$ cat config.mk
export PLATFORM = asap7
export DESIGN_NAME = alu_accumulator_flat
export DESIGN_NICKNAME = d
export VERILOG_FILES = /design/src/rtl/alu_accumulator_if.sv /design/src/rtl/alu_accumulator.sv /design/src/flat_wrapper.sv
export SDC_FILE = /design/constraint.sdc
export NUM_CORES = 1
export LEC_CHECK = 0
export BUFFER_PORTS_ARGS = -buffer_cell BUFx4_ASAP7_75t_R
export CORE_ASPECT_RATIO = 0.75
export CORE_UTILIZATION = 30
export CORNER = BC
export DETAILED_ROUTE_END_ITERATION = 10
export PLACE_DENSITY_LB_ADDON = 0.25
export SLEW_MARGIN = 20
export SYNTH_ARGS = -nofsm -noshare
export SYNTH_HDL_FRONTEND = slang
export SYNTH_SLANG_ARGS = --single-unit
$ cat constraint.sdc
# times in ps, capacitances in fF
create_clock -name Clk -period 340 [get_ports Clk]
set_input_delay 17 -clock Clk [delete_from_list [all_inputs] [get_ports Clk]]
set_output_delay 17 -clock Clk [all_outputs]
set_load 2 [all_outputs]
$ cat src/rtl/alu_accumulator_if.sv
// Operand/command and result/status bundle between the CPU datapath and the ALU accumulator.
interface alu_accumulator_if #(
    parameter int unsigned WIDTH = 8
) ();
    logic [WIDTH-1:0] Operand;
    logic [2:0]       Op;
    logic             Start;
    logic             Busy;
    logic             Done;
    logic [WIDTH-1:0] Acc;
    logic [WIDTH-1:0] AccHi;
    logic             CarryFlag;
    logic             ZeroFlag;

    modport master (
        output Operand, Op, Start,
        input  Busy, Done, Acc, AccHi, CarryFlag, ZeroFlag
    );

    modport slave (
        input  Operand, Op, Start,
        output Busy, Done, Acc, AccHi, CarryFlag, ZeroFlag
    );
endinterface

$ cat src/rtl/alu_accumulator.sv
// Accumulator ALU: single-cycle load/arith/logic/shift ops and a shift-and-add multiply.
// Results, flags, Busy and Done are all registered.
module alu_accumulator #(
    parameter int unsigned WIDTH = 8
) (
    input  logic                Clk,
    input  logic                Reset_n,
    alu_accumulator_if.slave    bus
);
    localparam int unsigned CW   = $clog2(WIDTH);
    localparam int unsigned PW   = 2 * WIDTH;
    localparam logic [2:0] OP_LOAD = 3'b000;
    localparam logic [2:0] OP_ADD  = 3'b001;
    localparam logic [2:0] OP_SUB  = 3'b010;
    localparam logic [2:0] OP_AND  = 3'b011;
    localparam logic [2:0] OP_OR   = 3'b100;
    localparam logic [2:0] OP_XOR  = 3'b101;
    localparam logic [2:0] OP_SHL  = 3'b110;
    localparam logic [2:0] OP_MUL  = 3'b111;

    typedef enum logic {S_IDLE, S_MUL} state_t;

    state_t           state_q, state_d;
    logic [WIDTH-1:0] acc_q, acc_d;
    logic [WIDTH-1:0] hi_q, hi_d;
    logic             carry_q, carry_d;
    logic             zero_q, zero_d;
    logic             busy_q, busy_d;
    logic             done_q, done_d;
    logic [PW-1:0]    mcand_q, mcand_d;
    logic [WIDTH-1:0] mplier_q, mplier_d;
    logic [PW-1:0]    prod_q, prod_d;
    logic [CW-1:0]    cnt_q, cnt_d;

    logic [WIDTH:0]   sum;
    logic [WIDTH:0]   diff;
    logic [PW-1:0]    prod_next;

    // Next-state and datapath update
    always_comb begin
        state_d   = state_q;
        acc_d     = acc_q;
        hi_d      = hi_q;
        carry_d   = carry_q;
        zero_d    = zero_q;
        busy_d    = busy_q;
        done_d    = 1'b0;
        mcand_d   = mcand_q;
        mplier_d  = mplier_q;
        prod_d    = prod_q;
        cnt_d     = cnt_q;
        sum       = {1'b0, acc_q} + {1'b0, bus.Operand};
        diff      = {1'b0, acc_q} - {1'b0, bus.Operand};
        prod_next = prod_q + (mplier_q[0] ? mcand_q : PW'(0));

        unique case (state_q)
            S_IDLE: begin
                if (bus.Start) begin
                    if (bus.Op == OP_MUL) begin
                        mcand_d  = PW'(acc_q);
                        mplier_d = bus.Operand;
                        prod_d   = '0;
                        cnt_d    = '0;
                        busy_d   = 1'b1;
                        state_d  = S_MUL;
                    end else begin
                        done_d = 1'b1;
                        case (bus.Op)
                            OP_LOAD: acc_d = bus.Operand;
                            OP_ADD:  {carry_d, acc_d} = sum;
                            OP_SUB: begin
                                acc_d   = diff[WIDTH-1:0];
                                carry_d = diff[WIDTH];
                            end
                            OP_AND:  acc_d = acc_q & bus.Operand;
                            OP_OR:   acc_d = acc_q | bus.Operand;
                            OP_XOR:  acc_d = acc_q ^ bus.Operand;
                            OP_SHL: begin
                                carry_d = acc_q[WIDTH-1];
                                acc_d   = {acc_q[WIDTH-2:0], 1'b0};
                            end
                            default: acc_d = acc_q;
                        endcase
                        zero_d = (acc_d == '0);
                    end
                end
            end
            S_MUL: begin
                prod_d   = prod_next;
                mplier_d = mplier_q >> 1;
                mcand_d  = mcand_q << 1;
                cnt_d    = cnt_q + CW'(1);
                if (cnt_q == CW'(WIDTH - 1)) begin
                    acc_d   = prod_next[WIDTH-1:0];
                    hi_d    = prod_next[PW-1:WIDTH];
                    carry_d = (prod_next[PW-1:WIDTH] != '0);
                    zero_d  = (prod_next[WIDTH-1:0] == '0);
                    busy_d  = 1'b0;
                    done_d  = 1'b1;
                    state_d = S_IDLE;
                end
            end
            default: state_d = S_IDLE;
        endcase
    end

    always_ff @(posedge Clk or negedge Reset_n) begin
        if (!Reset_n) begin
            state_q  <= S_IDLE;
            acc_q    <= '0;
            hi_q     <= '0;
            carry_q  <= 1'b0;
            zero_q   <= 1'b1;
            busy_q   <= 1'b0;
            done_q   <= 1'b0;
            mcand_q  <= '0;
            mplier_q <= '0;
            prod_q   <= '0;
            cnt_q    <= '0;
        end else begin
            state_q  <= state_d;
            acc_q    <= acc_d;
            hi_q     <= hi_d;
            carry_q  <= carry_d;
            zero_q   <= zero_d;
            busy_q   <= busy_d;
            done_q   <= done_d;
            mcand_q  <= mcand_d;
            mplier_q <= mplier_d;
            prod_q   <= prod_d;
            cnt_q    <= cnt_d;
        end
    end

    assign bus.Acc       = acc_q;
    assign bus.AccHi     = hi_q;
    assign bus.CarryFlag = carry_q;
    assign bus.ZeroFlag  = zero_q;
    assign bus.Busy      = busy_q;
    assign bus.Done      = done_q;
endmodule

$ cat src/flat_wrapper.sv
// flat-port wrapper written by rule: the top's interface ports become plain ports
module alu_accumulator_flat 
#(
    parameter int unsigned WIDTH = 8
)
  (Clk, Reset_n, bus_Operand, bus_Op, bus_Start, bus_Busy, bus_Done, bus_Acc, bus_AccHi, bus_CarryFlag, bus_ZeroFlag);
  alu_accumulator_if #(.WIDTH(WIDTH)) bus_i ();
  input  logic Clk;
  input  logic Reset_n;
  input wire logic [$bits(bus_i.Operand)-1:0] bus_Operand;
  input wire logic [$bits(bus_i.Op)-1:0] bus_Op;
  input wire logic [$bits(bus_i.Start)-1:0] bus_Start;
  output wire logic [$bits(bus_i.Busy)-1:0] bus_Busy;
  output wire logic [$bits(bus_i.Done)-1:0] bus_Done;
  output wire logic [$bits(bus_i.Acc)-1:0] bus_Acc;
  output wire logic [$bits(bus_i.AccHi)-1:0] bus_AccHi;
  output wire logic [$bits(bus_i.CarryFlag)-1:0] bus_CarryFlag;
  output wire logic [$bits(bus_i.ZeroFlag)-1:0] bus_ZeroFlag;
  assign bus_i.Operand = bus_Operand;
  assign bus_i.Op = bus_Op;
  assign bus_i.Start = bus_Start;
  assign bus_Busy = bus_i.Busy;
  assign bus_Done = bus_i.Done;
  assign bus_Acc = bus_i.Acc;
  assign bus_AccHi = bus_i.AccHi;
  assign bus_CarryFlag = bus_i.CarryFlag;
  assign bus_ZeroFlag = bus_i.ZeroFlag;
  alu_accumulator #(.WIDTH(WIDTH)) u_core (.Clk(Clk), .Reset_n(Reset_n), .bus(bus_i));
endmodule
==> out/qor.json, run 1 <==
{
  "placement": {
    "dp_hpwl_um": 1530,
    "dp.cells": 827,
    "portBuffers": 33,
    "gpl.final_weighted_congestion": 0.563,
    "placement.setup.worst_slack_ps": 16.2
  },
  "floorplanning": {
    "placeableCoreArea_um2": 279,
    "rows": 53,
    "top_level_port_count": 34,
    "initial_core_util_pct": 30.8,
    "chipHeight_um": 16.6,
    "chipWidth_um": 21.5,
    "fp.dieArea_um2": 358
  },
  "clock_tree": {
    "htree_num_levels": 3,
    "cts_made_buffers": 9,
    "cts.sink_count": 64,
    "postCtsSetupBuffers": 0,
    "tritoncts": "done",
    "clk_latency_ps": 48,
    "cts.reportedPaths.clkPinSlew_ps": 19,
    "ctsRootBufferMaster": "BUFx4_ASAP7_75t_R",
    "ctsLongestPathBuffers": 2
  },
  "synthesis": {
    "syn-mean-instance-area_um2": 0.128,
    "post_synth_instance_area_um2": 85.8,
    "synth_cell_types": 46,
    "synth.top_cell.area_share_pct": 28.3,
    "ys_async_sr_fraction_pct": 100,
    "synthTopCellsByCount": "80 x AO21x1_ASAP7_75t_R, 64 x DFFASRHQNx1_ASAP7_75t_R, 61 x INVx1_ASAP7_75t_R",
    "synth_top_area_cell": "DFFASRHQNx1_ASAP7_75t_R",
    "ys_warn_count": 1,
    "ys_seq_area_share_pct": 28.3,
    "yosysMostFrequentCell": "AO21x1_ASAP7_75t_R",
    "dominantRegCellSynth": "DFFASRHQNx1_ASAP7_75t_R",
    "syn-instance-count": 669,
    "synth-seq-cells": 64,
    "leading_post_synthesis_cells_by_cell_area": "DFFASRHQNx1_ASAP7_75t_R 28%, AO21x1_ASAP7_75t_R 8.2%, XNOR2x2_ASAP7_75t_R 5.8%, OAI21x1_ASAP7_75t_R 4.1%, BUFx2_ASAP7_75t_R 3.7%"
  },
  "detailed_routing": {
    "viasPerCell": 7.66,
    "drt.antenna.violating_nets": 0,
    "drt-total-wl_um": 2080,
    "detail_route.wirelength.m2_um": 1000,
    "m4_length_um": 163,
    "vias": 6471,
    "dr.pass1.iters": 4,
    "drc_violation_total_after_the_first_tritonroute_iteration": 176,
    "m3_length_um": 888,
    "routedWlPerCell_um": 2.46,
    "drt_drc_violations_left": 0
  },
  "cells_and_area": {
    "layout.area.seq_um2": 24.3,
    "area_growth_syn_to_layout_pct": 9.24,
    "final_nets": 752,
    "drive_gt1_share_pct": 33.6,
    "n_fill_cell": 1386,
    "insertedDiodeCount": 0,
    "instances_no_fill": 845,
    "multi_input_comb_area_um2": 54.2
  },
  "power_and_ir_drop": {
    "total_switching_power_mw": 1.15,
    "power_frac_seq_pct": 25.3,
    "total_power_mw": 2.63,
    "power.clock.fraction_pct": 9.2,
    "static-leakage-power_nw": 51.9,
    "power_switching_share_pct": 43.8,
    "pwr_dens_mw_per_mm2": 28100,
    "power.internal_mw": 1.48,
    "comb_power_share_pct": 65.5,
    "vdd_ir_drop_max_mv": 5.67
  },
  "timing": {
    "timing_max_transition_violations_final": 0,
    "finalWorstPathRequiredPeriod_ps": 327,
    "totalNegativeSetupSlack_ps": 0,
    "setup_ws_ps": 12.6,
    "timing_worst_slew_pin_value_ps": 156,
    "fin_skew_ps": 4.02,
    "fmaxAchievable_mhz": 3050,
    "grt_setup_unrepaired": "false",
    "timing.max_slew.rel_slack_pct": 51.1,
    "timing.final.setup_violations": 0,
    "timing.final.hold_violations": 0,
    "min_period_over_period_pct": 96.3
  },
  "setup_path": {
    "cpPeakStageDelay_ps": 49,
    "crit_path_slowest_cell": "DFFASRHQNx1_ASAP7_75t_R",
    "crit_path_start_kind": "flop",
    "timing.critical_path.required_ps": 375,
    "worst_setup_path_end_kind": "flop",
    "reg2reg_slack_ps": 13,
    "timing.critical_path.arrival_ps": 362,
    "path_max_fanout": 3,
    "timing.critical_path.max_delay_family": "compound AO/OA/AOI/OAI gates",
    "cp_num_buf_inv": 0,
    "timing.setup.critical_path_class": "flop to flop",
    "cp_cell_sequence": "AO21x1, AO22x1, OA211x2, OR3x1, MAJx2, MAJx2, FAx1, AO32x1, AOI21x1, AND2x2, AO21x1, AO22x1, AO21x1",
    "critical_path.most_common_cell": "AO21x1_ASAP7_75t_R"
  },
  "global_routing": {
    "grt_overflow": 0,
    "gr-usage-all-layers_pct": 7.12,
    "grt_start_max_net_pins": 65,
    "first_pass_grt_wire_length_um": 3220,
    "grt_pass1_vias": 5599
  },
  "job": {
    "max_cap_viol_count": 0
  },
  "min_path": {
    "worstHoldPathType": "input pin to asynchronous set/reset pin"
  },
  "run_status": {
    "status": "completed"
  }
}
==> flip-flops by register name, indices dropped and copies added (netlist names) <==
signal                flops
u_core.mcand_q           16
u_core.mplier_q           8
u_core.bus.Acc            8
u_core.bus.ZeroFlag       1
u_core.bus.Busy           1
u_core.state_q            1
u_core.bus.AccHi          8
u_core.bus.CarryFlag      1
u_core.prod_q            16
u_core.cnt_q              3
u_core.bus.Done           1
==> area by class of cell <==
class / instances / share of cell area (%)
repair buffers: 49 / 5.16
tie cells: 64 / 2.99
multi-input cells: 485 / 57.8
inverters: 62 / 2.91
well taps: 106 / 3.30
clock buffers: 12 / 1.73
flip-flops and latches: 64 / 25.9
clock inverters: 3 / 0.280
==> layout by cell type, fill, tap and decap left out, types with 27 or more instances in the layout <==
master,n
NOR2x1_ASAP7_75t_R,35
AND2x2_ASAP7_75t_R,33
OA211x2_ASAP7_75t_R,27
OAI21x1_ASAP7_75t_R,30
BUFx4_ASAP7_75t_R,42
TIEHIx1_ASAP7_75t_R,64
INVx1_ASAP7_75t_R,61
DFFASRHQNx1_ASAP7_75t_R,64
AO21x1_ASAP7_75t_R,80
OR3x1_ASAP7_75t_R,28
XNOR2x2_ASAP7_75t_R,31
==> cell families (layout without fill, tap and decap cells) <==
group	Yosys count	count (layout)	share of synthesized area, %
compound gates	233	233	31.6
simple gates	185	185	19.4
buf+inv	119	126	8.58
flops	64	64	28.3
xor+xnor	46	46	8.63
fa+ha+maj	21	21	3.47
other cells	1	64	0.0510
==> routing by layer <==
metal  track usage, %  part of all wire [%]
M2               20.5                    48
M3               12.0                    43
M4               1.38                   7.8
M5               1.21                   1.3
M6                  0                     0
M7                  0                     0
==> worst min-delay path, stage by stage <==
cell,delay (ps)
BUFx2_ASAP7_75t_R,10
BUFx2_ASAP7_75t_R,12
BUFx4_ASAP7_75t_R,44
==> power by group through the flow <==
stage                     clock [mW]  sequential, mW  combinational [mW]
after floorplan                    0           0.555                1.63
after global placement             0           0.675                1.72
after detailed placement           0           0.674                1.72
after CTS                      0.246           0.666                1.73
after global routing           0.256           0.680                1.80
final                          0.241           0.667                1.72
==> worst paths after layout <==
| kind | start | end | cells past startpoint |
|---|---|---|---|
| worst min-delay path | Reset_n | u_core.mcand_q[15] | 3 |
| max in group asynchronous | Reset_n | u_core.bus.ZeroFlag | 3 |
| min in group Clk | bus_Start | u_core.bus.Busy | 2 |
| worst max-delay path | u_core.bus.Acc[0] | u_core.bus.ZeroFlag | 13 |
| worst max register to register | u_core.bus.Acc[0] | u_core.bus.ZeroFlag | 13 |
| worst min register to register | u_core.mplier_q[6] | u_core.mplier_q[5] | 1 |
==> what timing repair did <==
action | 4_1_cts | 5_1_grt
hold buffers | 2 | 1
endpoints found under the hold margin | 41 | 4
gates resized for setup | 0 | 0
==> stage by stage <==
step | area (um2) | utilization (%) | hold WS, ps
after floorplan | 88.6 | - | -8.79
after global placement | 91.7 | 32.9 | 38.8
after detailed placement | 91.7 | 32.9 | 38.5
after CTS | 93.7 | 33.6 | 1.61
after global routing | 93.8 | 33.6 | 7.32
final | 93.8 | 33.6 | 9.33
Note: power is estimated with default switching activity, not from simulation.
==> run 2: changes to the inputs <==
--- a/config.mk
+++ b/config.mk
@@ -6,6 +6,8 @@
 export NUM_CORES = 1
 export LEC_CHECK = 0
 export BUFFER_PORTS_ARGS = -buffer_cell BUFx4_ASAP7_75t_R
+export CELL_PAD_IN_SITES_DETAIL_PLACEMENT = 1
+export CELL_PAD_IN_SITES_GLOBAL_PLACEMENT = 1
 export CORE_ASPECT_RATIO = 0.75
 export CORE_UTILIZATION = 30
 export CORNER = BC
==> run 2 against run 1 <==
  * Fmax shrank 0.80%
  * Via count grew 2.4%
  * Highest routed layer unchanged
  * Critical path depth is the same
  * Clock-buffer cell count is the same
  * Flip-flop and latch count is the same
  * Critical path type unchanged
  * Non-clock buffer count shrank 2
  * Global-route usage grew 0.31 points
  * Combinational power is essentially flat
  * Critical endpoint unchanged
  * Worst hold slack lost 3.5 ps
  * Routed wire length grew 6.0%
  * Final cell count shrank 0.12%
==> out/qor.json, run 2 (synthesis results as in run 1) <==
{
  "placement": {
    "dp_hpwl_um": 1620,
    "gpl.final_weighted_congestion": 0.589,
    "portBuffers": 33,
    "dp.cells": 825,
    "placement.setup.worst_slack_ps": 13.1
  },
  "floorplanning": {
    "initial_core_util_pct": 30.8,
    "fp.dieArea_um2": 358,
    "top_level_port_count": 34,
    "placeableCoreArea_um2": 279,
    "chipHeight_um": 16.6,
    "rows": 53,
    "chipWidth_um": 21.5
  },
  "clock_tree": {
    "ctsRootBufferMaster": "BUFx4_ASAP7_75t_R",
    "clk_latency_ps": 48,
    "cts.reportedPaths.clkPinSlew_ps": 18,
    "post_cts_resize_count": 0,
    "cts_made_buffers": 9,
    "htree_num_levels": 3,
    "cts.sink_count": 64,
    "postCtsSetupBuffers": 0,
    "ctsLongestPathBuffers": 2,
    "tritoncts": "done"
  },
  "min_path": {
    "hold-path-endpoint": "u_core.bus.Busy",
    "worstHoldPathType": "input pin to flop",
    "worstHoldPathCells": 2,
    "worst_hold_startpoint": "bus_Start"
  },
  "run_status": {
    "status": "completed"
  },
  "power_and_ir_drop": {
    "static-leakage-power_nw": 51.5,
    "pwr_dens_mw_per_mm2": 27900,
    "vdd_ir_drop_max_mv": 4.86
  },
  "detailed_routing": {
    "detail_route.wirelength.m2_um": 1030,
    "drt-total-wl_um": 2210,
    "m4_length_um": 142,
    "top_signal_layer_used": "M5",
    "drt.antenna.violating_nets": 0,
    "dr.pass1.iters": 3,
    "routedWlPerCell_um": 2.61,
    "viasPerCell": 7.85,
    "drt_drc_violations_left": 0,
    "m3_length_um": 994,
    "vias": 6626,
    "drc_violation_total_after_the_first_tritonroute_iteration": 110
  },
  "timing": {
    "finalWorstPathRequiredPeriod_ps": 330,
    "grt_setup_unrepaired": "false",
    "setup_ws_ps": 9.95,
    "fin_skew_ps": 3.34,
    "timing.max_slew.rel_slack_pct": 51.8,
    "timing_worst_slew_pin_value_ps": 154,
    "fmaxAchievable_mhz": 3030,
    "timing.final.setup_violations": 0,
    "min_period_over_period_pct": 97.1,
    "timing.final.hold_violations": 0,
    "totalNegativeSetupSlack_ps": 0,
    "timing_max_transition_violations_final": 0
  },
  "cells_and_area": {
    "reg.largest.list": "u_core.mcand_q: 16 flops, u_core.prod_q: 16 flops",
    "area_growth_syn_to_layout_pct": 8.85,
    "final_nets": 750,
    "mostFrequentLayoutCells": "80 x AO21x1_ASAP7_75t_R, 64 x DFFASRHQNx1_ASAP7_75t_R, 64 x TIEHIx1_ASAP7_75t_R",
    "instances_no_fill": 844,
    "insertedDiodeCount": 0,
    "drive_gt1_share_pct": 33.5,
    "final_common_cell": "AO21x1_ASAP7_75t_R",
    "n_fill_cell": 1611
  },
  "global_routing": {
    "grt_pass1_vias": 6075,
    "grt_start_max_net_pins": 65,
    "gr-usage-all-layers_pct": 7.43,
    "grt_overflow": 0,
    "first_pass_grt_wire_length_um": 3360
  },
  "job": {
    "max_cap_viol_count": 0
  },
  "setup_path": {
    "timing.critical_path.arrival_ps": 366,
    "path_max_fanout": 3,
    "timing.critical_path.required_ps": 376,
    "timing.rr.end": "u_core.bus.ZeroFlag",
    "crit-reg2reg-launch": "u_core.bus.Acc[0]",
    "timing.setup.critical_path_class": "flop to flop",
    "r2r.worst_path.cells": 13,
    "reg2reg_slack_ps": 10,
    "worst_setup_path_end_kind": "flop",
    "crit_path_start_kind": "flop"
  }
}
[run 2: cell types whose count changed in the layout (fill, tap and decap cells not counted)]
cell | previous run | this run
BUFx12_ASAP7_75t_R | 3 | 1
BUFx3_ASAP7_75t_R | 11 | 9
INVx3_ASAP7_75t_R | 1 | 3
BUFx2_ASAP7_75t_R | 3 | 4
BUFx8_ASAP7_75t_R | 0 | 1
INVx4_ASAP7_75t_R | 1 | 0
[run 2: worst max-delay path, stage by stage (launching register included)]
cell                     delay (ps)
DFFASRHQNx1_ASAP7_75t_R          50
AO21x1_ASAP7_75t_R               19
AO22x1_ASAP7_75t_R               21
OA211x2_ASAP7_75t_R              27
OR3x1_ASAP7_75t_R                24
MAJx2_ASAP7_75t_R                22
MAJx2_ASAP7_75t_R                21
FAx1_ASAP7_75t_R                 28
AO32x1_ASAP7_75t_R               29
AOI21x1_ASAP7_75t_R               9
AND2x2_ASAP7_75t_R               18
AO21x1_ASAP7_75t_R               15
AO22x1_ASAP7_75t_R               17
AO21x1_ASAP7_75t_R               13
[run 2: final cells by class]
cell class,count,area [um2],area share [%]
tap,106,3.09,3.31
sequential,64,24.3,26.0
multi-input combinational,485,54.2,58.0
inverter,62,2.73,2.92
clock buffer,12,1.40,1.50
tie,64,2.80,3.00
clock inverter,4,0.321,0.343
timing repair buffer,47,4.67,4.99
[run 2: repair_timing]
item / 4_1_cts / 5_1_grt
hold endpoints to repair: 45 / 1
hold buffers: 2 / 1
endpoints found under the setup margin: 0 / 1
[run 2: stage by stage]
stage | hold slack [ps] | util [%] | power, mW | cell area [um2]
2_1_floorplan | -8.79 | - | 2.18 | 88.6
3_3_place_gp | 38.7 | 32.8 | 2.37 | 91.5
3_5_place_dp | 38.8 | 32.8 | 2.39 | 91.5
4_1_cts | 1.34 | 33.5 | 2.62 | 93.4
5_1_grt | 2.20 | 33.5 | 2.71 | 93.4
6_report | 5.86 | 33.5 | 2.61 | 93.4
[run 2: worst max path at each step]
stage                                  from             endpoint  slack, ps  cells after the start
after CTS                 u_core.bus.Acc[0]  u_core.bus.ZeroFlag          8                     13
after global routing      u_core.bus.Acc[0]  u_core.bus.ZeroFlag        0.4                     13
after detailed placement  u_core.bus.Acc[0]  u_core.bus.ZeroFlag         13                     13
after global placement    u_core.bus.Acc[0]  u_core.bus.ZeroFlag         16                     13
after floorplan           u_core.bus.Acc[1]  u_core.bus.ZeroFlag         17                     13
final                     u_core.bus.Acc[0]  u_core.bus.ZeroFlag         10                     13
[run 2: metal layers]
metal,global-route usage (%),vias to the layer above
M7,0,-
M6,0,0
M5,1.52,0
M4,1.48,41
M3,13.3,308
M2,20.1,3878
M1,-,2399
[run 2: power breakdown]
group          internal, mW  switching, mW  total, mW  leakage [nW]
combinational         0.883          0.832       1.71          43.0
sequential            0.460          0.210      0.670          7.18
clock                 0.106          0.116      0.222          1.34
==> run 3: changes to the inputs <==
--- a/config.mk
+++ b/config.mk
@@ -9,7 +9,7 @@
 export CELL_PAD_IN_SITES_DETAIL_PLACEMENT = 1
 export CELL_PAD_IN_SITES_GLOBAL_PLACEMENT = 1
 export CORE_ASPECT_RATIO = 0.75
-export CORE_UTILIZATION = 30
+export CORE_UTILIZATION = 50
 export CORNER = BC
 export DETAILED_ROUTE_END_ITERATION = 10
 export PLACE_DENSITY_LB_ADDON = 0.25
==> run 3 against run 2 <==
  * Critical path depth unchanged
  * Fmax decreased by 0.72%
  * Critical path type unchanged
  * Cell area decreased by 0.42%
  * Critical endpoint unchanged
  * Highest routed layer unchanged
  * Worst hold slack got worse by 0.31 ps
==> out/qor.json, run 3 (synthesis results as in run 1) <==
{
  "run_status": {
    "status": "completed"
  },
  "placement": {
    "placement.setup.worst_slack_ps": 10.1,
    "dp_hpwl_um": 1550,
    "gpl.final_weighted_congestion": 0.593,
    "portBuffers": 33
  },
  "timing": {
    "setup_ws_ps": 7.57,
    "fin_skew_ps": 2.67,
    "timing_max_transition_violations_final": 0,
    "timing.final.setup_violations": 0,
    "timing_worst_slew_pin_value_ps": 149,
    "min_period_over_period_pct": 97.8,
    "grt_setup_unrepaired": "false",
    "timing.max_slew.rel_slack_pct": 53.3,
    "totalNegativeSetupSlack_ps": 0,
    "finalWorstPathRequiredPeriod_ps": 332,
    "fmaxAchievable_mhz": 3010,
    "timing.final.hold_violations": 0
  },
  "power_and_ir_drop": {
    "pwr_dens_mw_per_mm2": 28300,
    "power.clock.fraction_pct": 9.4,
    "total_switching_power_mw": 1.15,
    "comb_power_share_pct": 64.6,
    "power_switching_share_pct": 43.6,
    "power_frac_seq_pct": 26.1,
    "vdd_ir_drop_max_mv": 9.06,
    "power.internal_mw": 1.48,
    "static-leakage-power_nw": 51.8
  },
  "detailed_routing": {
    "drt-total-wl_um": 2060,
    "viasPerCell": 8.17,
    "drt.antenna.violating_nets": 0,
    "m3_length_um": 928,
    "drc_violation_total_after_the_first_tritonroute_iteration": 180,
    "dr.pass1.iters": 4,
    "detail_route.wirelength.m2_um": 854,
    "routedWlPerCell_um": 2.51,
    "m4_length_um": 245,
    "drt_drc_violations_left": 0,
    "vias": 6708
  },
  "cells_and_area": {
    "mostFrequentLayoutCells": "80 x AO21x1_ASAP7_75t_R, 64 x DFFASRHQNx1_ASAP7_75t_R, 64 x TIEHIx1_ASAP7_75t_R",
    "n_fill_cell": 1193,
    "final_nets": 751,
    "reg.largest.list": "u_core.mcand_q: 16 flops, u_core.prod_q: 16 flops",
    "final_util_pct": 55.8,
    "drive_gt1_share_pct": 33.6,
    "insertedDiodeCount": 0,
    "final_common_cell": "AO21x1_ASAP7_75t_R",
    "area_growth_syn_to_layout_pct": 8.39
  },
  "floorplanning": {
    "rows": 41,
    "top_level_port_count": 34,
    "chipWidth_um": 17.1,
    "chipHeight_um": 13.3,
    "initial_core_util_pct": 51.5,
    "fp.dieArea_um2": 229,
    "placeableCoreArea_um2": 167
  },
  "clock_tree": {
    "htree_num_levels": 3,
    "clk_latency_ps": 47,
    "tritoncts": "done",
    "cts.sink_count": 64,
    "cts_made_buffers": 9,
    "cts.reportedPaths.clkPinSlew_ps": 17,
    "ctsLongestPathBuffers": 2,
    "ctsRootBufferMaster": "BUFx4_ASAP7_75t_R"
  },
  "setup_path": {
    "worst_setup_path_end_kind": "flop",
    "path_max_fanout": 4,
    "timing.critical_path.arrival_ps": 367,
    "timing.rr.end": "u_core.bus.ZeroFlag",
    "timing.setup.critical_path_class": "flop to flop",
    "timing.critical_path.required_ps": 374,
    "r2r.worst_path.cells": 13,
    "reg2reg_slack_ps": 8,
    "crit_path_start_kind": "flop",
    "crit-reg2reg-launch": "u_core.bus.Acc[0]"
  },
  "global_routing": {
    "grt_pass1_vias": 5964,
    "grt_start_max_net_pins": 65,
    "gr-usage-all-layers_pct": 10.9,
    "first_pass_grt_wire_length_um": 3200,
    "grt_overflow": 0
  },
  "job": {
    "max_cap_viol_count": 0
  },
  "min_path": {
    "worstHoldPathType": "input pin to asynchronous set/reset pin"
  }
}
==> run 3: cell count changes in the layout (fill, tap and decap cells not counted) <==
cell                previous run  this run
BUFx3_ASAP7_75t_R              9        11
INVx3_ASAP7_75t_R              3         1
INVx5_ASAP7_75t_R              1         0
BUFx8_ASAP7_75t_R              1         4
BUFx6f_ASAP7_75t_R             2         1
==> run 3: timing repair <==
| item | 4_1_cts | 5_1_grt |
|---|---|---|
| setup buffers | 0 | 1 |
| setup endpoints to repair | 0 | 1 |
| hold buffers | 2 | 1 |
| endpoints found under the hold margin | 51 | 21 |
| gates resized for setup | 0 | 0 |
==> run 3: power by group through the flow <==
| stage | clock network [mW] | registers (mW) | logic, mW |
|---|---|---|---|
| finish | 0.246 | 0.685 | 1.70 |
| global route | 0.258 | 0.697 | 1.76 |
| CTS | 0.248 | 0.684 | 1.69 |
| detailed placement | 0 | 0.691 | 1.68 |
| global placement | 0 | 0.685 | 1.66 |
| floorplan | 0 | 0.555 | 1.63 |
==> run 3: final cells by class <==
class,instances,area (um2),share of cell area [%]
inverters,62,2.73,2.93
clock buffers,15,1.92,2.07
repair buffers,48,4.69,5.05
flip-flops and latches,64,24.3,26.1
well taps,82,2.39,2.57
tie cells,64,2.80,3.01
multi-input cells,485,54.2,58.2
clock inverters,1,0.0729,0.0784
==> run 3: critical path, stage by stage, from the launching register on <==
cell and delay (ps):
DFFASRHQNx1_ASAP7_75t_R 52, AO21x1_ASAP7_75t_R 21, AO22x1_ASAP7_75t_R 21, OA211x2_ASAP7_75t_R 27
OR3x1_ASAP7_75t_R 24, MAJx2_ASAP7_75t_R 22, MAJx2_ASAP7_75t_R 21, FAx1_ASAP7_75t_R 27
AO32x1_ASAP7_75t_R 29, AOI21x1_ASAP7_75t_R 9, AND2x2_ASAP7_75t_R 18, AO21x1_ASAP7_75t_R 15
AO22x1_ASAP7_75t_R 17, AO21x1_ASAP7_75t_R 13
==> run 3: layer usage <==
| layer | vias up | global-route usage [%] | part of all wire [%] |
|---|---|---|---|
| M7 | - | 0 | 0 |
| M6 | 0 | 0 | 0 |
| M5 | 0 | 2.09 | 1.6 |
| M4 | 40 | 3.03 | 12 |
| M3 | 461 | 19.7 | 45 |
| M2 | 3806 | 28.6 | 41 |
| M1 | 2401 | - | - |
==> run 3: metrics by stage <==
stage,hold slack [ps],power (mW),area (um2),std cells
final,5.55,2.63,93.0,821
after global routing,3.67,2.72,93.0,821
after CTS,0.930,2.62,92.9,819
after detailed placement,39.5,2.38,90.7,801
after global placement,39.3,2.35,90.7,801
after floorplan,-8.79,2.18,88.6,732
==> run 3: how the worst max path moves through the flow <==
stage | slack, ps | to | from | cells after the start
finish | 8 | u_core.bus.ZeroFlag | u_core.bus.Acc[0] | 13
global route | 1 | u_core.bus.ZeroFlag | u_core.bus.Acc[0] | 13
CTS | 6 | u_core.bus.ZeroFlag | u_core.bus.Acc[0] | 13
detailed placement | 10 | u_core.bus.ZeroFlag | u_core.bus.Acc[0] | 13
global placement | 13 | u_core.bus.ZeroFlag | u_core.bus.Acc[0] | 13
floorplan | 17 | u_core.bus.ZeroFlag | u_core.bus.Acc[1] | 13
